The PDK used here is IHP SG13G2 with a modified .lib file: the timing, capacitance and power values were changed, while the .lef, .gds and wire RC files are unchanged. All results below are for the modified .lib, and differ from what the original PDK gives.

[src/rtl/fp_square_if.sv]
// Request/result bundle for fp_square: EN/a in, rdy/sq out.
// Uses the same signal names as squareroot so the two can be chained.
interface fp_square_if;
    logic        EN;
    logic [31:0] a;
    logic        rdy;
    logic [31:0] sq;

    modport master (output EN, a, input rdy, sq);
    modport slave  (input EN, a, output rdy, sq);
endinterface

[src/rtl/fp_square.sv]
// Iterative IEEE-754 single-precision sign-preserving squarer (sq = a*|a|).
// Shift-add mantissa multiply, then one normalize/round/range cycle; denormals flush to zero.
module fp_square #(
    parameter int BITS_PER_CYCLE = 1
) (
    input  logic        clk,
    input  logic        rst,
    fp_square_if.slave  bus
);

    localparam int         STEPS = 24 / BITS_PER_CYCLE;
    localparam logic [4:0] LAST  = 5'(STEPS - 1);

    typedef enum logic [1:0] {IDLE, CALC, NORM, DONE} state_t;

    state_t      r_state;
    logic [31:0] r_a;
    logic [31:0] r_sq;
    logic        r_rdy;
    logic [47:0] r_mcand;
    logic [47:0] r_acc;
    logic [23:0] r_mplier;
    logic [4:0]  r_cnt;

    logic        w_capture;
    logic        w_special;
    logic [31:0] w_specialSq;
    logic [47:0] w_accNext;

    // A differing operand while results are shown counts as a fresh request.
    assign w_capture   = bus.EN && ((r_state == IDLE) || ((r_state == DONE) && (bus.a != r_a)));
    assign w_special   = (bus.a[30:23] == 8'h00) || (bus.a[30:23] == 8'hFF);
    assign w_specialSq = (bus.a[30:23] == 8'h00) ? {bus.a[31], 31'b0} : bus.a;

    always_comb begin
        w_accNext = r_acc;
        for (int j = 0; j < BITS_PER_CYCLE; j++) begin
            if (r_mplier[j]) begin
                w_accNext = w_accNext + (r_mcand << j);
            end
        end
    end

    logic               w_hi;
    logic [23:0]        w_mant;
    logic               w_guard;
    logic               w_sticky;
    logic               w_inc;
    logic [24:0]        w_rounded;
    logic [22:0]        w_frac;
    logic signed [9:0]  w_eBase;
    logic signed [9:0]  w_eOut;
    logic [31:0]        w_normSq;

    // Product lies in [1,4): bit 47 selects the extra exponent step.
    always_comb begin
        w_hi    = r_acc[47];
        w_eBase = $signed({2'b00, r_a[30:23]});
        if (w_hi) begin
            w_mant   = r_acc[47:24];
            w_guard  = r_acc[23];
            w_sticky = |r_acc[22:0];
            w_eOut   = (w_eBase <<< 1) - 10'sd126;
        end else begin
            w_mant   = r_acc[46:23];
            w_guard  = r_acc[22];
            w_sticky = |r_acc[21:0];
            w_eOut   = (w_eBase <<< 1) - 10'sd127;
        end
        w_inc     = w_guard & (w_sticky | w_mant[0]);
        w_rounded = {1'b0, w_mant} + {24'b0, w_inc};
        if (w_rounded[24]) begin
            w_frac = 23'd0;
            w_eOut = w_eOut + 10'sd1;
        end else begin
            w_frac = w_rounded[22:0];
        end
        if (w_eOut >= 10'sd255) begin
            w_normSq = {r_a[31], 8'hFF, 23'd0};
        end else if (w_eOut <= 10'sd0) begin
            w_normSq = {r_a[31], 31'b0};
        end else begin
            w_normSq = {r_a[31], w_eOut[7:0], w_frac};
        end
    end

    always_ff @(posedge clk or posedge rst) begin
        if (rst) begin
            r_state  <= IDLE;
            r_a      <= 32'd0;
            r_sq     <= 32'd0;
            r_rdy    <= 1'b0;
            r_mcand  <= 48'd0;
            r_acc    <= 48'd0;
            r_mplier <= 24'd0;
            r_cnt    <= 5'd0;
        end else if (w_capture) begin
            r_a   <= bus.a;
            r_rdy <= 1'b0;
            if (w_special) begin
                r_sq    <= w_specialSq;
                r_state <= DONE;
            end else begin
                r_mcand  <= {24'd0, 1'b1, bus.a[22:0]};
                r_mplier <= {1'b1, bus.a[22:0]};
                r_acc    <= 48'd0;
                r_cnt    <= 5'd0;
                r_state  <= CALC;
            end
        end else begin
            case (r_state)
                IDLE: r_rdy <= 1'b0;
                CALC: begin
                    r_acc    <= w_accNext;
                    r_mcand  <= r_mcand << BITS_PER_CYCLE;
                    r_mplier <= r_mplier >> BITS_PER_CYCLE;
                    r_cnt    <= r_cnt + 5'd1;
                    if (r_cnt == LAST) begin
                        r_state <= NORM;
                    end
                end
                NORM: begin
                    r_sq    <= w_normSq;
                    r_rdy   <= 1'b1;
                    r_state <= DONE;
                end
                DONE: begin
                    if (!bus.EN) begin
                        r_rdy   <= 1'b0;
                        r_state <= IDLE;
                    end else begin
                        r_rdy <= 1'b1;
                    end
                end
                default: r_state <= IDLE;
            endcase
        end
    end

    assign bus.rdy = r_rdy;
    assign bus.sq  = r_sq;

endmodule

[src/flat_wrapper.sv]
// flat-port wrapper written by rule: the top's interface ports become plain ports
module fp_square_flat 
#(
    parameter int BITS_PER_CYCLE = 1
)
  (clk, rst, bus_EN, bus_a, bus_rdy, bus_sq);
  fp_square_if bus_i ();
  input  logic clk;
  input  logic rst;
  input wire logic [$bits(bus_i.EN)-1:0] bus_EN;
  input wire logic [$bits(bus_i.a)-1:0] bus_a;
  output wire logic [$bits(bus_i.rdy)-1:0] bus_rdy;
  output wire logic [$bits(bus_i.sq)-1:0] bus_sq;
  assign bus_i.EN = bus_EN;
  assign bus_i.a = bus_a;
  assign bus_rdy = bus_i.rdy;
  assign bus_sq = bus_i.sq;
  fp_square #(.BITS_PER_CYCLE(BITS_PER_CYCLE)) u_core (.clk(clk), .rst(rst), .bus(bus_i));
endmodule
[config.mk]
export PLATFORM = ihp-sg13g2
export DESIGN_NAME = fp_square_flat
export DESIGN_NICKNAME = d
export VERILOG_FILES = /design/src/rtl/fp_square_if.sv /design/src/rtl/fp_square.sv /design/src/flat_wrapper.sv
export SDC_FILE = /design/constraint.sdc
export NUM_CORES = 1
export LEC_CHECK = 0
export ABC_AREA = 1
export BUFFER_PORTS_ARGS = -buffer_cell sg13g2_buf_2
export CORE_MARGIN = 25
export CORE_UTILIZATION = 50
export DETAILED_ROUTE_END_ITERATION = 10
export LIB_FILES = /design/modified/sg13g2_stdcell_typ_1p20V_25C.lib
export PLACE_DENSITY = 0.76
export SYNTH_ARGS = -nofsm -noshare
export SYNTH_HDL_FRONTEND = slang
export SYNTH_SLANG_ARGS = --single-unit
[constraint.sdc]
create_clock -name clk -period 5.9 [get_ports clk]
set_input_delay 0.295 -clock clk [delete_from_list [all_inputs] [get_ports clk]]
set_output_delay 0.295 -clock clk [all_outputs]
set_load 0.05 [all_outputs]
[ihp-sg13g2_excerpts/config.mk]
# From ihp-sg13g2/config.mk (excerpt)
# The design's config.mk overrides what is set with ?=.
export DONT_USE_CELLS += \
sg13g2_lgcp_1 \
sg13g2_sighold \
sg13g2_slgcp_1 \
sg13g2_dfrbp_2
export IO_PLACER_V ?= Metal2
export IO_PLACER_H ?= Metal3
export MIN_ROUTING_LAYER    ?= Metal2
export MAX_ROUTING_LAYER    ?= Metal5
[ihp-sg13g2_excerpts/tech.lef]
# From ihp-sg13g2/lef/sg13g2_tech.lef (excerpt)
LAYER Metal1
  TYPE ROUTING ;
  DIRECTION HORIZONTAL ;
  PITCH 0.42 ;
  WIDTH 0.16 ;
END Metal1
LAYER Metal2
  TYPE ROUTING ;
  DIRECTION VERTICAL ;
  PITCH 0.48 ;
  WIDTH 0.20 ;
END Metal2
LAYER Metal3
  TYPE ROUTING ;
  DIRECTION HORIZONTAL ;
  PITCH 0.42 ;
  WIDTH 0.20 ;
END Metal3
LAYER Metal4
  TYPE ROUTING ;
  DIRECTION VERTICAL ;
  PITCH 0.48 ;
  WIDTH 0.20 ;
END Metal4
LAYER Metal5
  TYPE ROUTING ;
  DIRECTION HORIZONTAL ;
  PITCH 0.42 ;
  WIDTH 0.20 ;
END Metal5
# From ihp-sg13g2/lef/sg13g2_stdcell.lef (excerpt)
SITE CoreSite
  CLASS CORE ;
  SIZE 0.48 BY 3.78 ;
END CoreSite
[ihp-sg13g2_excerpts/setRC.tcl]
# From ihp-sg13g2/setRC.tcl (excerpt)
# kohm/um and pF/um, for estimates until the routed wires are extracted.
set_layer_rc -layer Metal2 -resistance 2.53519E-03 -capacitance 1.69121E-04
set_layer_rc -layer Metal3 -resistance 1.54329E-03 -capacitance 1.82832E-04
set_layer_rc -layer Metal4 -resistance 6.31424E-04 -capacitance 1.66454E-04
set_layer_rc -layer Metal5 -resistance 6.84051E-04 -capacitance 8.57431E-05
set_wire_rc -signal -resistance 2.07259E-03 -capacitance 1.73072E-04
set_wire_rc -clock -resistance 2.48603E-03 -capacitance 1.44812E-04
[ihp-sg13g2_excerpts/modified/cells.lib]
/* modified .lib (not the original values) */
/* An excerpt, not the whole library; the values are the modified ones that the flow read. Cells:
   for some kinds of gate, the type with the most total area after synthesis of the first run. It
   also covers part of the worst setup path after synthesis of the first run. Some of that path's
   arcs have their delay table, with only the index points near the path's slews and loads. Further
   tables are examples, with their first few index points only. Other cells, attributes and tables
   are omitted. */
/* /design/modified/sg13g2_stdcell_typ_1p20V_25C.lib (modified) */
library (sg13g2_stdcell_typ_1p20V_25C) {
  delay_model : table_lookup;
  capacitive_load_unit (1,pf);
  leakage_power_unit : "1pW";
  time_unit : "1ns";
  voltage_unit : "1V";
  input_threshold_pct_fall : 50;
  input_threshold_pct_rise : 50;
  nom_voltage : 1.2;
  output_threshold_pct_fall : 50;
  output_threshold_pct_rise : 50;
  slew_lower_threshold_pct_fall : 20;
  slew_lower_threshold_pct_rise : 20;
  slew_upper_threshold_pct_fall : 80;
  slew_upper_threshold_pct_rise : 80;
  power_lut_template (POWER_7x7ds1) {
    variable_1 : input_transition_time;
    variable_2 : total_output_net_capacitance;
  }
  lu_table_template (TIMING_DELAY_7x7ds1) {
    variable_1 : input_net_transition;
    variable_2 : total_output_net_capacitance;
  }
  power_lut_template (passive_POWER_7x1ds1) {
    variable_1 : input_transition_time;
  }
  cell (sg13g2_a21oi_1) {
    area : 9.072;
    cell_leakage_power : 145.386;
    pin (Y) {
      direction : "output";
      function : "!((A1*A2)+B1)";
      max_capacitance : 0.3;
      internal_power () {
        related_pin : "B1";
        rise_power (POWER_7x7ds1) {
          index_1 ("0.0186, 0.0966");
          index_2 ("0.001, 0.0234");
          values ( \
            "0.00343946, 0.0041257", \
            "0.00334829, 0.00374402" \
          );
        }
      }
    }
    pin (A1) {
      direction : "input";
      capacitance : 0.00313448;
      rise_capacitance : 0.00310536;
      fall_capacitance : 0.0031636;
    }
    pin (A2) {
      direction : "input";
      capacitance : 0.00317147;
      rise_capacitance : 0.00321965;
      fall_capacitance : 0.00312329;
    }
    pin (B1) {
      direction : "input";
      capacitance : 0.00299342;
      rise_capacitance : 0.00306675;
      fall_capacitance : 0.0029201;
    }
  }
  cell (sg13g2_a21oi_2) {
    area : 14.5152;
    pin (Y) {
      direction : "output";
      function : "!((A1*A2)+B1)";
      max_capacitance : 0.6;
      timing () {
        related_pin : "A2";
        timing_sense : negative_unate;
        timing_type : combinational;
        cell_rise (TIMING_DELAY_7x7ds1) {
          index_1 ("0.0186, 0.0966");
          index_2 ("0.001, 0.0468, 0.078");
          values ( \
            "0.0377366, 0.137435, 0.204279", \
            "0.058126, 0.161953, 0.228892" \
          );
        }
      }
    }
    pin (A1) {
      direction : "input";
      capacitance : 0.00604556;
      rise_capacitance : 0.00598843;
      fall_capacitance : 0.00610268;
    }
    pin (A2) {
      direction : "input";
      capacitance : 0.00632349;
      rise_capacitance : 0.00641821;
      fall_capacitance : 0.00622877;
    }
    pin (B1) {
      direction : "input";
      capacitance : 0.00586571;
      rise_capacitance : 0.00601292;
      fall_capacitance : 0.0057185;
    }
  }
  cell (sg13g2_and2_1) {
    area : 9.072;
    cell_leakage_power : 177.517;
    pin (X) {
      direction : "output";
      function : "(A*B)";
      max_capacitance : 0.3;
    }
    pin (A) {
      direction : "input";
      capacitance : 0.0030765;
      rise_capacitance : 0.00307869;
      fall_capacitance : 0.0030743;
    }
    pin (B) {
      direction : "input";
      capacitance : 0.00306871;
      rise_capacitance : 0.00313329;
      fall_capacitance : 0.00300412;
    }
  }
  cell (sg13g2_and3_1) {
    area : 12.7008;
    pin (X) {
      direction : "output";
      function : "(A*B*C)";
      max_capacitance : 0.3;
      timing () {
        related_pin : "C";
        timing_sense : positive_unate;
        timing_type : combinational;
        cell_fall (TIMING_DELAY_7x7ds1) {
          index_1 ("0.0186, 0.0966");
          index_2 ("0.001, 0.0234");
          values ( \
            "0.0622123, 0.115027", \
            "0.0968382, 0.1503" \
          );
        }
      }
    }
    pin (A) {
      direction : "input";
      capacitance : 0.00306822;
      rise_capacitance : 0.00305961;
      fall_capacitance : 0.00307682;
    }
    pin (B) {
      direction : "input";
      capacitance : 0.00304244;
      rise_capacitance : 0.0030934;
      fall_capacitance : 0.00299147;
    }
    pin (C) {
      direction : "input";
      capacitance : 0.0030522;
      rise_capacitance : 0.0031177;
      fall_capacitance : 0.0029867;
    }
  }
  cell (sg13g2_buf_1) {
    area : 7.2576;
    cell_leakage_power : 175.404;
    pin (X) {
      direction : "output";
      function : "A";
      max_capacitance : 0.3;
    }
    pin (A) {
      direction : "input";
      capacitance : 0.00258026;
      rise_capacitance : 0.00261371;
      fall_capacitance : 0.00254682;
    }
  }
  cell (sg13g2_buf_8) {
    area : 23.5872;
    pin (X) {
      direction : "output";
      function : "A";
      max_capacitance : 2.4;
      timing () {
        related_pin : "A";
        timing_sense : positive_unate;
        timing_type : combinational;
        cell_rise (TIMING_DELAY_7x7ds1) {
          index_1 ("0.0186, 0.0966");
          index_2 ("0.001, 0.1872, 0.312");
          values ( \
            "0.0329635, 0.0759395, 0.101821", \
            "0.0552703, 0.0989401, 0.124734" \
          );
        }
      }
    }
    pin (A) {
      direction : "input";
      capacitance : 0.00976499;
      rise_capacitance : 0.00992809;
      fall_capacitance : 0.0096019;
    }
  }
  cell (sg13g2_dfrbpq_1) {
    area : 48.9888;
    cell_leakage_power : 949.56;
    pin (Q) {
      direction : "output";
      function : "IQ";
      max_capacitance : 0.3;
      timing () {
        related_pin : "CLK";
        timing_sense : non_unate;
        timing_type : rising_edge;
        cell_rise (TIMING_DELAY_7x7ds1) {
          index_1 ("0.0186, 0.0966");
          index_2 ("0.0234, 0.039, 0.0648");
          values ( \
            "0.144011, 0.172167, 0.218882", \
            "0.168806, 0.197037, 0.24352" \
          );
        }
      }
    }
    pin (CLK) {
      direction : "input";
      capacitance : 0.00235423;
      rise_capacitance : 0.00252395;
      fall_capacitance : 0.00215622;
      internal_power () {
        rise_power (passive_POWER_7x1ds1) {
          index_1 ("0.0186, 0.0966");
          values ( \
            "0.0123724, 0.0119398" \
          );
        }
      }
    }
    pin (D) {
      direction : "input";
      capacitance : 0.00120668;
      rise_capacitance : 0.0011981;
      fall_capacitance : 0.00121526;
    }
    pin (RESET_B) {
      direction : "input";
      capacitance : 0.00432366;
      rise_capacitance : 0.0043321;
      fall_capacitance : 0.00431662;
    }
    ff (IQ,IQN) {
      clear : "RESET_B'";
      clocked_on : "CLK";
      next_state : "D";
    }
  }
  cell (sg13g2_inv_1) {
    area : 5.4432;
    cell_leakage_power : 75.6038;
    pin (Y) {
      direction : "output";
      function : "!(A)";
      max_capacitance : 0.3;
    }
    pin (A) {
      direction : "input";
      capacitance : 0.00324022;
      rise_capacitance : 0.0032987;
      fall_capacitance : 0.00318175;
    }
  }
  cell (sg13g2_inv_2) {
    area : 7.2576;
    pin (Y) {
      direction : "output";
      function : "!(A)";
      max_capacitance : 0.6;
      timing () {
        related_pin : "A";
        timing_sense : negative_unate;
        timing_type : combinational;
        cell_rise (TIMING_DELAY_7x7ds1) {
          index_1 ("0.0186, 0.0966");
          index_2 ("0.001, 0.0468, 0.078");
          values ( \
            "0.0162724, 0.0767149, 0.11607", \
            "0.0306338, 0.115312, 0.156244" \
          );
        }
      }
    }
    pin (A) {
      direction : "input";
      capacitance : 0.00641261;
      rise_capacitance : 0.00652733;
      fall_capacitance : 0.00629789;
    }
  }
  cell (sg13g2_mux2_1) {
    area : 18.144;
    cell_leakage_power : 357.192;
    pin (X) {
      direction : "output";
      function : "(!S*A0)+(S*A1)";
      max_capacitance : 0.3;
      timing () {
        related_pin : "A0";
        timing_sense : positive_unate;
        timing_type : combinational;
        cell_rise (TIMING_DELAY_7x7ds1) {
          index_1 ("0.0186, 0.0966");
          index_2 ("0.001, 0.0234, 0.039");
          values ( \
            "0.0598771, 0.1134, 0.147043", \
            "0.0867929, 0.140568, 0.174284" \
          );
        }
      }
    }
    pin (A0) {
      direction : "input";
      capacitance : 0.00233566;
      rise_capacitance : 0.00237133;
      fall_capacitance : 0.00229999;
    }
    pin (A1) {
      direction : "input";
      capacitance : 0.00242307;
      rise_capacitance : 0.0024586;
      fall_capacitance : 0.00238755;
    }
    pin (S) {
      direction : "input";
      capacitance : 0.00424226;
      rise_capacitance : 0.00428114;
      fall_capacitance : 0.00420339;
    }
  }
  cell (sg13g2_nand2_1) {
    area : 7.2576;
    cell_leakage_power : 132.43;
    pin (Y) {
      direction : "output";
      function : "!(A*B)";
      max_capacitance : 0.3;
      internal_power () {
        related_pin : "B";
        rise_power (POWER_7x7ds1) {
          index_1 ("0.0186, 0.0966, 0.174");
          index_2 ("0.001, 0.0234, 0.039");
          values ( \
            "0.00320331, 0.00344559, 0.00340506", \
            "0.00295279, 0.00322205, 0.00323058", \
            "0.00314384, 0.00312078, 0.00318172" \
          );
        }
      }
    }
    pin (A) {
      direction : "input";
      capacitance : 0.00259734;
      rise_capacitance : 0.00263488;
      fall_capacitance : 0.0025598;
    }
    pin (B) {
      direction : "input";
      capacitance : 0.00268031;
      rise_capacitance : 0.00278643;
      fall_capacitance : 0.00257418;
    }
  }
  cell (sg13g2_nand3_1) {
    area : 9.072;
    pin (Y) {
      direction : "output";
      function : "!(A*B*C)";
      max_capacitance : 0.3;
      timing () {
        related_pin : "A";
        timing_sense : negative_unate;
        timing_type : combinational;
        cell_fall (TIMING_DELAY_7x7ds1) {
          index_1 ("0.0186, 0.0966, 0.174");
          index_2 ("0.001, 0.0234");
          values ( \
            "0.0412938, 0.169428", \
            "0.0652554, 0.204056", \
            "0.0804952, 0.237189" \
          );
        }
      }
    }
    pin (A) {
      direction : "input";
      capacitance : 0.00259179;
      rise_capacitance : 0.00262417;
      fall_capacitance : 0.00255942;
    }
    pin (B) {
      direction : "input";
      capacitance : 0.00270854;
      rise_capacitance : 0.00280342;
      fall_capacitance : 0.00261366;
    }
    pin (C) {
      direction : "input";
      capacitance : 0.00268125;
      rise_capacitance : 0.00279023;
      fall_capacitance : 0.00257228;
    }
  }
  cell (sg13g2_nor2_1) {
    area : 7.2576;
    cell_leakage_power : 177.456;
    pin (Y) {
      direction : "output";
      function : "!(A+B)";
      max_capacitance : 0.3;
    }
    pin (A) {
      direction : "input";
      capacitance : 0.003588;
      rise_capacitance : 0.00355437;
      fall_capacitance : 0.00362163;
    }
    pin (B) {
      direction : "input";
      capacitance : 0.00344449;
      rise_capacitance : 0.00353147;
      fall_capacitance : 0.0033575;
    }
  }
  cell (sg13g2_nor2b_2) {
    area : 12.7008;
    pin (Y) {
      direction : "output";
      function : "!(A+!B_N)";
      max_capacitance : 0.6;
      timing () {
        related_pin : "A";
        timing_sense : negative_unate;
        timing_type : combinational;
        cell_rise (TIMING_DELAY_7x7ds1) {
          index_1 ("0.0186, 0.0966, 0.174");
          index_2 ("0.001, 0.0468");
          values ( \
            "0.0319508, 0.173595", \
            "0.0533575, 0.210333", \
            "0.0641713, 0.245255" \
          );
        }
      }
    }
    pin (A) {
      direction : "input";
      capacitance : 0.00669255;
      rise_capacitance : 0.00687702;
      fall_capacitance : 0.00650809;
    }
    pin (B_N) {
      direction : "input";
      capacitance : 0.00316295;
      rise_capacitance : 0.00321552;
      fall_capacitance : 0.00311039;
    }
  }
  cell (sg13g2_o21ai_1) {
    area : 9.072;
    cell_leakage_power : 246.948;
    pin (Y) {
      direction : "output";
      function : "!((A1+A2)*B1)";
      max_capacitance : 0.3;
      timing () {
        related_pin : "A1";
        timing_sense : negative_unate;
        timing_type : combinational;
        cell_rise (TIMING_DELAY_7x7ds1) {
          index_1 ("0.0186, 0.0966");
          index_2 ("0.001, 0.0234");
          values ( \
            "0.0634994, 0.212446", \
            "0.0905809, 0.24323" \
          );
        }
      }
    }
    pin (A1) {
      direction : "input";
      capacitance : 0.00404586;
      rise_capacitance : 0.00415702;
      fall_capacitance : 0.0039347;
    }
    pin (A2) {
      direction : "input";
      capacitance : 0.00400872;
      rise_capacitance : 0.00423305;
      fall_capacitance : 0.00378439;
    }
    pin (B1) {
      direction : "input";
      capacitance : 0.00385156;
      rise_capacitance : 0.00395954;
      fall_capacitance : 0.00374357;
    }
  }
  cell (sg13g2_or2_1) {
    area : 9.072;
    cell_leakage_power : 156.257;
    pin (X) {
      direction : "output";
      function : "(A+B)";
      max_capacitance : 0.3;
      timing () {
        related_pin : "A";
        timing_sense : positive_unate;
        timing_type : combinational;
        cell_rise (TIMING_DELAY_7x7ds1) {
          index_1 ("0.0186, 0.0966");
          index_2 ("0.001, 0.0234");
          values ( \
            "0.0462207, 0.10032", \
            "0.0766949, 0.131223" \
          );
        }
      }
    }
    pin (A) {
      direction : "input";
      capacitance : 0.00286375;
      rise_capacitance : 0.00285279;
      fall_capacitance : 0.0028747;
    }
    pin (B) {
      direction : "input";
      capacitance : 0.00266466;
      rise_capacitance : 0.00272479;
      fall_capacitance : 0.00260451;
    }
  }
  cell (sg13g2_xnor2_1) {
    area : 14.5152;
    cell_leakage_power : 358.371;
    pin (Y) {
      direction : "output";
      function : "!(A^B)";
      max_capacitance : 0.3;
      timing () {
        related_pin : "A";
        timing_sense : non_unate;
        timing_type : combinational;
        cell_rise (TIMING_DELAY_7x7ds1) {
          index_1 ("0.0186, 0.0966, 0.174");
          index_2 ("0.001, 0.0234, 0.039");
          values ( \
            "0.0478686, 0.164045, 0.243185", \
            "0.0721053, 0.192353, 0.271814", \
            "0.0871615, 0.216803, 0.29695" \
          );
        }
      }
    }
    pin (A) {
      direction : "input";
      capacitance : 0.00539692;
      rise_capacitance : 0.00542878;
      fall_capacitance : 0.00536506;
    }
    pin (B) {
      direction : "input";
      capacitance : 0.00488478;
      rise_capacitance : 0.00490523;
      fall_capacitance : 0.00486433;
    }
  }
}
(results with the modified .lib)
# ---- Word level (Yosys, flattened, before mapping)
# Cells that the tools add are included.
dict set report classes {
  n_addsub 6
  mul 0
  div_mod_pow 0
  order_cmp 2
  eq_ne 10
  shifts 0
  muxes 33
  bitwise_logic 2
  reduce_logical 17
}
# op n
set op_table {}
lappend op_table {{$mux W48} 7}
lappend op_table {{$mux W24} 4}
lappend op_table {{$mux W32} 3}
lappend op_table {{$mux W31} 3}
lappend op_table {{$add A48 B48 Y48} 1}
lappend op_table {{$ne A32 B32 Y1} 1}
lappend op_table {{$add A24 B1 Y25} 1}
lappend op_table {{$mux W23} 1}
lappend op_table {{$reduce_or A23 Y1} 1}
lappend op_table {{$reduce_or A22 Y1} 1}
lappend op_table {{$mux W10} 2}
lappend op_table {{$sub A9 B7 Y10 const B} 2}
lappend op_table {{$mux W5} 3}
lappend op_table {{$add A10 B2 Y10 const B} 1}
lappend op_table {{$ge A10 B9 Y1 const B} 1}
lappend op_table {{$le A10 B1 Y1 const B} 1}
lappend op_table {{$eq A8 B8 Y1 const B} 1}
lappend op_table {{$logic_not A8 Y1} 1}
lappend op_table {{$mux W2} 4}
lappend op_table {{$reduce_bool A4 Y1} 2}
lappend op_table {{$pmux W2 S3} 1}
lappend op_table {{$reduce_and A3 Y1} 2}
lappend op_table {{$reduce_bool A2 Y1} 3}
lappend op_table {{$add A5 B1 Y5 const B} 1}
lappend op_table {{other kinds (14)} 22}
dict set report word_totals {
  ff_bits 192
  latchBits 0
  mem_bits_rw 0
  rom_bits 0
  input_bits 35
  out_inout_bits 33
  word_cells 78
  memories 0
}

# ---- Logic depth before layout (Yosys ltp)
# Gate-level depths: netlist of the first run.
dict set report logic_depth {
  ltp_word 11
  mapped_depth 39
  ltp_nobuf 39
}

# ---- Least setup slack after synthesis of the first run
# No wires, ideal clock.
dict set report synth_timing {
  path_kind {flip-flop to flip-flop}
  from {reg u_core.r_acc[47]}
  to {reg u_core.r_sq[25] (netlist: u_core.bus.sq[25])}
  setup_ps 75
  arrival_time_ps 2318
  required_time_ps 5825
  setup_slack_ps 3507
  stages_incl_launch_ff 28
  n_path_buf 1
  synth_period_minus_slack_ps 2393
  path_cell_list {dfrbpq_1 nand2_2 inv_2 a21oi_2 and3_1 a21oi_2 nand3_1 nor2b_2 nand2_2 nor2b_2 nand2_2 nor2b_2 nand2_2 nor3_2 nand2_2 nor2b_2 nand2_2 nor2_2 nand4_1 nor3_2 nand3_1 nor2b_2 nand2b_2 a21oi_2 buf_8 nand3_1 a21o_1 nand2_2}
}
dict set report synth_between {
  elab_chain_cells 10
  elab_cells_between_ends 15
  classes_between {2 x add/sub; 2 x order compare; 9 x mux; 2 x bitwise}
}
# item line
set synth_rtl {}
lappend synth_rtl {{start, declared} fp_square.sv:21} ;# logic [47:0] r_acc;
lappend synth_rtl {{start signal, assigned} fp_square.sv:114} ;# r_acc <= w_accNext;
lappend synth_rtl {{$mux W1 / $mux W24 (equally long branches)} fp_square.sv:59} ;# if (w_hi) begin
lappend synth_rtl {{$or A1 B1 Y1} fp_square.sv:70} ;# w_inc = w_guard & (w_sticky | w_mant[0]);
lappend synth_rtl {{$and A1 B1 Y1} fp_square.sv:70}
lappend synth_rtl {{$add A24 B1 Y25} fp_square.sv:71} ;# w_rounded = {1'b0, w_mant} + {24'b0, w_inc};
lappend synth_rtl {{$mux W10 (*)} fp_square.sv:72} ;# if (w_rounded[24]) begin
lappend synth_rtl {{$le A10 B1 Y1} fp_square.sv:80} ;# end else if (w_eOut <= 10'sd0) begin
lappend synth_rtl {{$mux W31} fp_square.sv:80}
lappend synth_rtl {{$mux W31 (*)} fp_square.sv:78} ;# if (w_eOut >= 10'sd255) begin
lappend synth_rtl {{$mux W32 (*)} fp_square.sv:111} ;# case (r_state)
lappend synth_rtl {{$mux W32 (*)} fp_square.sv:97} ;# end else if (w_capture) begin
lappend synth_rtl {{end signal, assigned} fp_square.sv:101} ;# r_sq <= w_specialSq;
lappend synth_rtl {{end signal, assigned} fp_square.sv:123} ;# r_sq <= w_normSq;
lappend synth_rtl {{end, declared} fp_square.sv:18} ;# logic [31:0] r_sq;
# Every way passes the cells marked *; elsewhere a longest branch is shown, timed or not. The select of a mux whose other input is x is not followed.
# A chain may end at the register's enable or synchronous reset.

# ---- Worst setup path after layout of the first run
dict set report layout_timing {
  from {reg u_core.r_acc[47]}
  to {reg u_core.r_sq[0] (netlist: u_core.bus.sq[0])}
}
dict set report layout_between {
  elab_chain_cells 10
  elab_cells_between_ends 16
  classes_between {2 x add/sub; 2 x order compare; 10 x mux; 2 x bitwise}
}
# item line
set layout_rtl {}
lappend layout_rtl {{$mux W1 / $mux W24 (equally long branches)} fp_square.sv:59}
lappend layout_rtl {{$or A1 B1 Y1} fp_square.sv:70}
lappend layout_rtl {{$and A1 B1 Y1} fp_square.sv:70}
lappend layout_rtl {{$add A24 B1 Y25} fp_square.sv:71}
lappend layout_rtl {{$mux W10} fp_square.sv:72}
lappend layout_rtl {{$le A10 B1 Y1} fp_square.sv:80}
lappend layout_rtl {{$mux W31} fp_square.sv:80}
lappend layout_rtl {{$mux W31 (*)} fp_square.sv:78}
lappend layout_rtl {{$mux W32 (*)} fp_square.sv:111}
lappend layout_rtl {{$mux W32 (*)} fp_square.sv:97}
# Marked as above.

# ---- Cells and area after synthesis of the first run, for the excerpt's cell types
# cell_type n area_um2
set synth_cell_usage {}
lappend synth_cell_usage {dfrbpq_1 192 9405.8}
lappend synth_cell_usage {nand2_1 358 2598.2}
lappend synth_cell_usage {a21oi_1 172 1560.4}
lappend synth_cell_usage {nor2_1 156 1132.2}
lappend synth_cell_usage {inv_1 198 1077.8}
lappend synth_cell_usage {o21ai_1 116 1052.4}
lappend synth_cell_usage {xnor2_1 59 856.4}
lappend synth_cell_usage {nand3_1 89 807.4}
lappend synth_cell_usage {buf_1 49 355.6}
lappend synth_cell_usage {and2_1 13 117.9}
lappend synth_cell_usage {nor2b_2 5 63.5}
lappend synth_cell_usage {buf_8 2 47.2}
lappend synth_cell_usage {a21oi_2 3 43.5}
lappend synth_cell_usage {and3_1 3 38.1}
lappend synth_cell_usage {or2_1 4 36.3}
lappend synth_cell_usage {mux2_1 1 18.1}
lappend synth_cell_usage {inv_2 1 7.3}
lappend synth_cell_usage {{types not in the excerpt (16)} 146 1697.9}
lappend synth_cell_usage {total 1567 20916.0}

# ---- Slew, load and delay along the worst setup path after synthesis of the first run
# No wires, ideal clock.
dict set report synth_launch {
  path_kind {flip-flop to flip-flop}
  launch_clock_arrival_ns 0.0000
}
# cell_type arc edge_in_out input_transition_ns fanout load_cap_pF cell_delay_ns t_out_ns
set synth_arcs {}
lappend synth_arcs {dfrbpq_1 CLK->Q rise->rise 0.0000 3 0.0282 0.1467 0.1467}
lappend synth_arcs {nand2_2 B->Y rise->fall 0.0795 1 0.0063 0.0610 0.2077}
lappend synth_arcs {inv_2 A->Y fall->rise 0.0352 1 0.0060 0.0265 0.2342}
lappend synth_arcs {a21oi_2 B1->Y rise->fall 0.0209 3 0.0115 0.0246 0.2588}
lappend synth_arcs {and3_1 C->X fall->fall 0.0430 1 0.0062 0.0854 0.3442}
lappend synth_arcs {a21oi_2 A2->Y fall->rise 0.0290 3 0.0106 0.0616 0.4057}
lappend synth_arcs {nand3_1 A->Y rise->fall 0.0541 3 0.0140 0.1294 0.5352}
lappend synth_arcs {nor2b_2 A->Y fall->rise 0.1318 2 0.0101 0.0917 0.6269}
lappend synth_arcs {nand2_2 A->Y rise->fall 0.0806 2 0.0114 0.0666 0.6935}
lappend synth_arcs {nor2b_2 A->Y fall->rise 0.0526 2 0.0101 0.0708 0.7644}
lappend synth_arcs {nand2_2 A->Y rise->fall 0.0675 2 0.0114 0.0626 0.8270}
lappend synth_arcs {nor2b_2 A->Y fall->rise 0.0506 2 0.0101 0.0702 0.8972}
lappend synth_arcs {{[4 not listed]} -- -- -- -- -- -- --}
lappend synth_arcs {nand2_2 A->Y rise->fall 0.0689 2 0.0113 0.0628 1.3220}
lappend synth_arcs {nor2_2 B->Y fall->rise 0.0506 3 0.0102 0.0724 1.3944}
lappend synth_arcs {nand4_1 A->Y rise->fall 0.0674 3 0.0150 0.1771 1.5715}
lappend synth_arcs {nor3_2 C->Y fall->rise 0.1922 4 0.0142 0.1596 1.7311}
lappend synth_arcs {nand3_1 A->Y rise->fall 0.1516 3 0.0140 0.1641 1.8952}
lappend synth_arcs {nor2b_2 A->Y fall->rise 0.1440 2 0.0102 0.0943 1.9894}
lappend synth_arcs {nand2b_2 B->Y rise->fall 0.0825 1 0.0061 0.0544 2.0439}
lappend synth_arcs {a21oi_2 A1->Y fall->rise 0.0401 1 0.0099 0.0565 2.1004}
lappend synth_arcs {buf_8 A->X rise->rise 0.0529 9 0.0634 0.0573 2.1577}
lappend synth_arcs {nand3_1 A->Y rise->fall 0.0270 1 0.0028 0.0545 2.2122}
lappend synth_arcs {a21o_1 A1->X fall->fall 0.0474 1 0.0050 0.0846 2.2968}
lappend synth_arcs {nand2_2 A->Y fall->rise 0.0250 1 0.0012 0.0209 2.3177}
dict set report synth_path_end {
  arrival_time_ns 2.3177
  required_time_ns 5.8246
  setup_slack_ns 3.5069
}

(results with the modified .lib)
==> results of run 1 <==
per-layer routing:
metal / vias up / global-route usage, % / share of wire, %
Metal3: 301 / 14.11 / 43
Metal5: - / 0 / 0.034
Metal4: 4 / 0.5062 / 5.1
Metal2: 4838 / 22.33 / 51
Metal1: 5514 / - / -
logic make-up after synthesis:
group                     synth area share, %
and+or+nand+nor                         27.07
AOI/OAI and AO/OA                       15.04
buffers and inverters                   7.773
DFF                                     44.97
xor gates and xnor gates                5.066
muxes                                 0.08675
final cells by class:
class                           instances  area [um2]
Clock buffer                           49        1504
Fill cell                            2276       17590
Inverter                              200        1096
Multi-Input combinational cell       1118        9885
Sequential cell                       192        9406
Timing Repair Buffer                  174        1384
placed cells by master (no fill, tap or decap), drive strengths merged, types with 10 or more instances in the layout:
cell    netlist  layout
xnor2        59      59
inv         200     200
nand3        89      89
nor4         10      10
dfrbpq      192     192
nor2        158     158
nand2       370     370
xor2         14      14
buf          57     223
nand4        15      15
nor2b        24      24
a21o         28      28
o21ai       116     116
and2         13      13
a21oi       175     175
a22oi        11      11
nand2b       18      18
sequential cells by signal (all words and copies together), names as in the netlist:
name,count
u_core.r_mplier,24
u_core.r_acc,48
u_core.bus.sq,32
u_core.bus.rdy,1
u_core.r_mcand,48
u_core.r_a,32
u_core.r_state,2
u_core.r_cnt,5
worst max path at each step:
stage / end / slack (ps)
6_report: u_core.bus.sq[0] / 2800
5_1_grt: u_core.bus.sq[2] / 2500
4_1_cts: u_core.bus.sq[0] / 2830
3_5_place_dp: u_core.bus.sq[2] / 2850
3_3_place_gp: u_core.bus.sq[8] / 3060
2_1_floorplan: u_core.bus.rdy / 3090
where the power goes:
group | internal, mW | switching (mW)
Clock | 0.954 | 0.406
Combinational | 0.960 | 1.29
Sequential | 2.82 | 0.282
worst reg2reg max path: stages, from the launching register on:
cell      delay (ps)
dfrbpq_1         130
buf_1             80
inv_4             60
a21oi_2           60
and3_1            90
a21oi_2           70
nand3_1          170
nor2b_2          110
nand2_2           70
nor2b_2           80
nand2_2           70
nor2b_2           80
nand2_2           80
nor3_2           160
nand4_1          160
nor2_1            80
nand4_1          140
a21oi_1          140
nand4_1          280
nor2_2           150
nand2_1          120
nand2_1           50
nand2_1           60
a21oi_1          150
buf_1            110
buf_1            100
nand3_1          100
a21oi_1           60
==> results.sh, run 1 <==
export IMPL_status="complete, but fails checks"
export IMPL_violations="fanout limit"
export IMPL_portBuffers=67
export IMPL_dp_hpwl_um=35200
export IMPL_cp_data_required_time_ps=6030
export IMPL_drcViolationCount=0
export IMPL_syn_area_mm2=0.02092
export IMPL_yosysWarnings=1
export IMPL_max_slew_margin_pct=82.56
export IMPL_skew_ps=8.076
export IMPL_startpoint_type="flip-flop"
export IMPL_core_mm2=0.04087
export IMPL_post_cts_setup_buffer_count=0
export IMPL_utilization_pct=56.95
export IMPL_dieArea_mm2=0.06479
export IMPL_end_kind="flip-flop"
export IMPL_preCtsSetupSlack_ps=2847
export IMPL_viasPerCell=6.149
export IMPL_yosys_area_top_type_share_pct=44.97
export IMPL_peakVddDrop_v=0.008905
export IMPL_fin_nets=1770
export IMPL_synth_most_common_cell="nand2_1"
export IMPL_drt_total_wl_um=44130
export IMPL_drv_cap=0
export IMPL_min_period_over_period_pct=52.46
export IMPL_crit_reg2reg_launch="u_core.r_acc[47]"
export IMPL_ctsHoldBuffers=0
export IMPL_drt_iter0_drc=662
export IMPL_routedWlPerCell_um=25.46
export IMPL_syn_num_nets=1602
export IMPL_place_area_mm2=0.02177
export IMPL_cts_buffers=49
export IMPL_grt_ovfl_total=0
export IMPL_path_class="reg2reg"
export IMPL_ant_nets=0
export IMPL_ff2ff_setup_slack_ps=2800
export IMPL_initial_core_util_pct=51.18
export IMPL_hold_violations=0
export IMPL_synth_ff_type="dfrbpq_1"
export IMPL_vias=10660
export IMPL_ys_ff_latch=192
export IMPL_setup_violations=0
export IMPL_timing_hold_ws_ps=190.3
export IMPL_syn_area_per_cell_um2=13.35
export IMPL_wl_metal2_um=22670
export IMPL_critPathLaunch="u_core.r_acc[47]"
export IMPL_timing_final_crit_period_ps=3095
export IMPL_worstSetupPathDepth=27
export IMPL_finalMaxSlewViolations=0
export IMPL_yosysTopAreaCell="dfrbpq_1"
export IMPL_rsz0062_at_grt="false"
export IMPL_grt_total_usage_pct=9.014
export IMPL_p_per_area_mw_per_mm2=288.3
export IMPL_grt_max_degree=17
export IMPL_holdPathStages=2
export IMPL_reg2reg_to="u_core.bus.sq[0]"
export IMPL_first_pass_iters=5
export IMPL_clock_sinks=192
export IMPL_grt_pass1_wl_um=69490
export IMPL_path_buf_inv=4
export IMPL_rows=53
export IMPL_cts_resized=0
export IMPL_clock_path_buffers=3
export IMPL_worstPathArrival_ps=3230
export IMPL_power_mw=6.709
export IMPL_timing_fmax_mhz=323.1
export IMPL_num_antenna_cells=0
export IMPL_place_congestion=0.4854
export IMPL_r2r_cells=27
export IMPL_setup_tns_ps=0
export IMPL_tritoncts="done"
export IMPL_drv_fanout=1
export IMPL_layout_drive_gt1_share_pct=8.309
export IMPL_critPathTopFamily="simple AND/OR/NAND/NOR gates"
export IMPL_min_from="u_core.r_acc[0]"
export IMPL_dieHeight_um=254.5
export IMPL_area_growth_pct=11.28
export IMPL_synthCells=1567
export IMPL_die_width_um=254.5
export IMPL_wl_metal4_um=2247
export IMPL_tightest_slew_ps=437.4
export IMPL_critPathMaxFanout=8
export IMPL_critPathMaxStageDelay_ps=270
export IMPL_finalNonFillerCells=1733
export IMPL_holdPathEnd="u_core.r_acc[0]"
export IMPL_ys_seq_area_share_pct=44.97
export IMPL_io_pins=68
export IMPL_design_area_mm2=0.02328
export IMPL_synth_area_leaders="dfrbpq_1 (45%), nand2_1 (12%), a21oi_1 (7.5%), nor2_1 (5.4%), inv_1 (5.2%)"
export IMPL_grt_pass1_vias=10550
export IMPL_cp_slowest_cell="nand4_1"
export IMPL_hold_path_class="reg2reg"
export IMPL_clockRootBuffer="buf_8"
export IMPL_ys_top_cells_by_count="nand2_1 (358), inv_1 (198), dfrbpq_1 (192), a21oi_1 (172), nor2_1 (156)"
export IMPL_p_leak_nw=1912
export IMPL_dr_wl_metal3_um=19190
export IMPL_clk_pin_slew_ps=20
export IMPL_clk_latency_ps=220
export IMPL_fin_ws_ps=2805
export IMPL_placed_cells=1684
export IMPL_antenna_found_initial=0
export IMPL_taps=0
export IMPL_yosys_cell_types_count=33
export IMPL_htree_levels=5
Note: power is estimated with default switching activity, not from simulation.
==> run 2: changes to the inputs <==
clock period = 3.2 ns   (was 5.9 ns; I/O delays follow)
(results with the modified .lib)
==> results.sh, run 2 (synthesized netlist as in run 1, its figures left out) <==
export IMPL_grt_pass1_vias=10750
export IMPL_taps=0
export IMPL_worstPathArrival_ps=3040
export IMPL_area_growth_pct=11.46
export IMPL_grt_pass1_wl_um=69220
export IMPL_startpoint_type="flip-flop"
export IMPL_preCtsSetupSlack_ps=183.4
export IMPL_htree_levels=5
export IMPL_dieArea_mm2=0.06479
export IMPL_netSwitchingFraction_pct=29.43
export IMPL_finalNonFillerCells=1738
export IMPL_place_congestion=0.4888
export IMPL_mostFrequentLayoutCell="nand2_1"
export IMPL_timing_fmax_mhz=343.9
export IMPL_dieHeight_um=254.5
export IMPL_portBuffers=67
export IMPL_grt_ovfl_total=0
export IMPL_critPathMaxStageDelay_ps=210
export IMPL_crit_reg2reg_launch="u_core.r_acc[47]"
export IMPL_die_width_um=254.5
export IMPL_finalMaxSlewViolations=0
export IMPL_drcViolationCount=0
export IMPL_design_area_mm2=0.02331
export IMPL_p_leak_nw=1906
export IMPL_dr_wl_metal3_um=18970
export IMPL_clockPowerShare_pct=20.4
export IMPL_fin_ws_ps=292.1
export IMPL_viasPerCell=6.129
export IMPL_grt_max_degree=17
export IMPL_violations="fanout limit"
export IMPL_rows=53
export IMPL_drv_fanout=1
export IMPL_routedWlPerCell_um=25.25
export IMPL_io_pins=68
export IMPL_clock_sinks=192
export IMPL_fin_nets=1775
export IMPL_grt_total_usage_pct=8.968
export IMPL_clockRootBuffer="buf_8"
export IMPL_routed_top_layer="Metal4"
export IMPL_p_per_area_mw_per_mm2=530.5
export IMPL_timing_final_crit_period_ps=2908
export IMPL_final_cell_mix="nand2_1 (358), inv_1 (198), dfrbpq_1 (192)"
export IMPL_path_class="reg2reg"
export IMPL_placed_cells=1683
export IMPL_skew_ps=6.082
export IMPL_ff2ff_setup_slack_ps=290
export IMPL_wl_metal2_um=23370
export IMPL_largestRegisters="u_core.r_acc x48, u_core.r_mcand x48"
export IMPL_cts_buffers=49
export IMPL_num_fill_cells=2295
export IMPL_peakVddDrop_v=0.008461
export IMPL_power_mw=12.37
export IMPL_clk_pin_slew_ps=20
export IMPL_status="complete, but fails checks"
export IMPL_power_switching_mw=3.640
export IMPL_vias=10650
export IMPL_layout_drive_gt1_share_pct=8.343
export IMPL_clock_path_buffers=3
export IMPL_clk_latency_ps=220
export IMPL_core_mm2=0.04087
export IMPL_max_slew_margin_pct=85.58
export IMPL_tightest_slew_ps=361.7
export IMPL_hold_violations=0
export IMPL_wl_metal4_um=1549
export IMPL_initial_core_util_pct=51.18
export IMPL_internal_power_mw=8.727
export IMPL_cp_data_required_time_ps=3330
export IMPL_drt_iter0_drc=535
export IMPL_min_period_over_period_pct=90.87
export IMPL_hold_path_class="in2async"
export IMPL_drt_total_wl_um=43880
export IMPL_drv_cap=0
export IMPL_num_antenna_cells=0
export IMPL_ctsHoldBuffers=0
export IMPL_r2r_cells=28
export IMPL_seq_power_share_pct=46.3
export IMPL_dp_hpwl_um=34790
export IMPL_tritoncts="done"
export IMPL_place_area_mm2=0.02176
export IMPL_reg2reg_to="u_core.bus.sq[2]"
export IMPL_setup_violations=0
export IMPL_ant_nets=0
export IMPL_critPathMaxFanout=8
export IMPL_pwr_share_comb_pct=33.3
export IMPL_cp_slowest_cell="nand3_1"
export IMPL_antenna_found_initial=0
export IMPL_first_pass_iters=5
export IMPL_end_kind="flip-flop"
==> run 2: worst max path at each step <==
stage	start	to	slack (ps)	cells after the start
floorplan	rst	u_core.bus.rdy	530	1
global placement	u_core.r_acc[47]	u_core.bus.sq[2]	370	27
detailed placement	u_core.r_acc[47]	u_core.bus.sq[14]	180	27
CTS	u_core.r_acc[47]	u_core.bus.sq[16]	180	27
global route	u_core.r_acc[47]	u_core.bus.sq[16]	-30	29
finish	u_core.r_acc[47]	u_core.bus.sq[2]	290	28
==> run 2: cell type report <==
class | count | area, um2 | area share [%]
Sequential cell | 192 | 9406 | 40.35
Multi-Input combinational cell | 1118 | 9885 | 42.40
Clock buffer | 49 | 1504 | 6.452
Inverter | 200 | 1096 | 4.701
Timing Repair Buffer | 179 | 1422 | 6.102
==> run 2: critical path, delay by kind of cell (launching register included) <==
kind | cells | cell delay, ps
buffers and inverters | 5 | 420
DFF | 1 | 130
and+or+nand+nor | 19 | 1970
AOI/OAI and AO/OA | 4 | 300
==> run 2: per-stage QoR <==
stage / utilization, % / TNS [ps] / hold WS, ps
floorplan: - / 0 / 176.8
global placement: 53.25 / 0 / 187.3
detailed placement: 53.25 / 0 / 192.8
CTS: 56.93 / 0 / 77.41
global route: 57.04 / -256.8 / 78.44
finish: 57.04 / 0 / 95.69
==> run 2: power groups by stage <==
| stage | clock, mW | combinational, mW | sequential (mW) |
|---|---|---|---|
| floorplan | 0 | 2.87 | 5.90 |
| global placement | 0 | 3.99 | 5.71 |
| detailed placement | 0 | 4.09 | 5.73 |
| CTS | 2.52 | 4.11 | 5.73 |
| global route | 2.62 | 4.54 | 5.81 |
| finish | 2.52 | 4.12 | 5.73 |
==> run 2: metal layers <==
metal,GRT usage [%],vias to the layer above
Metal2,22.35,4863
Metal3,14.23,271
Metal4,0.1332,0
Metal5,0,-
Metal1,-,5518
==> run 2: repair_timing <==
action | 4_1_cts | 5_1_grt
setup buffers | 0 | 6
gates resized for setup | 0 | 0
endpoints found under the setup margin | 0 | 28
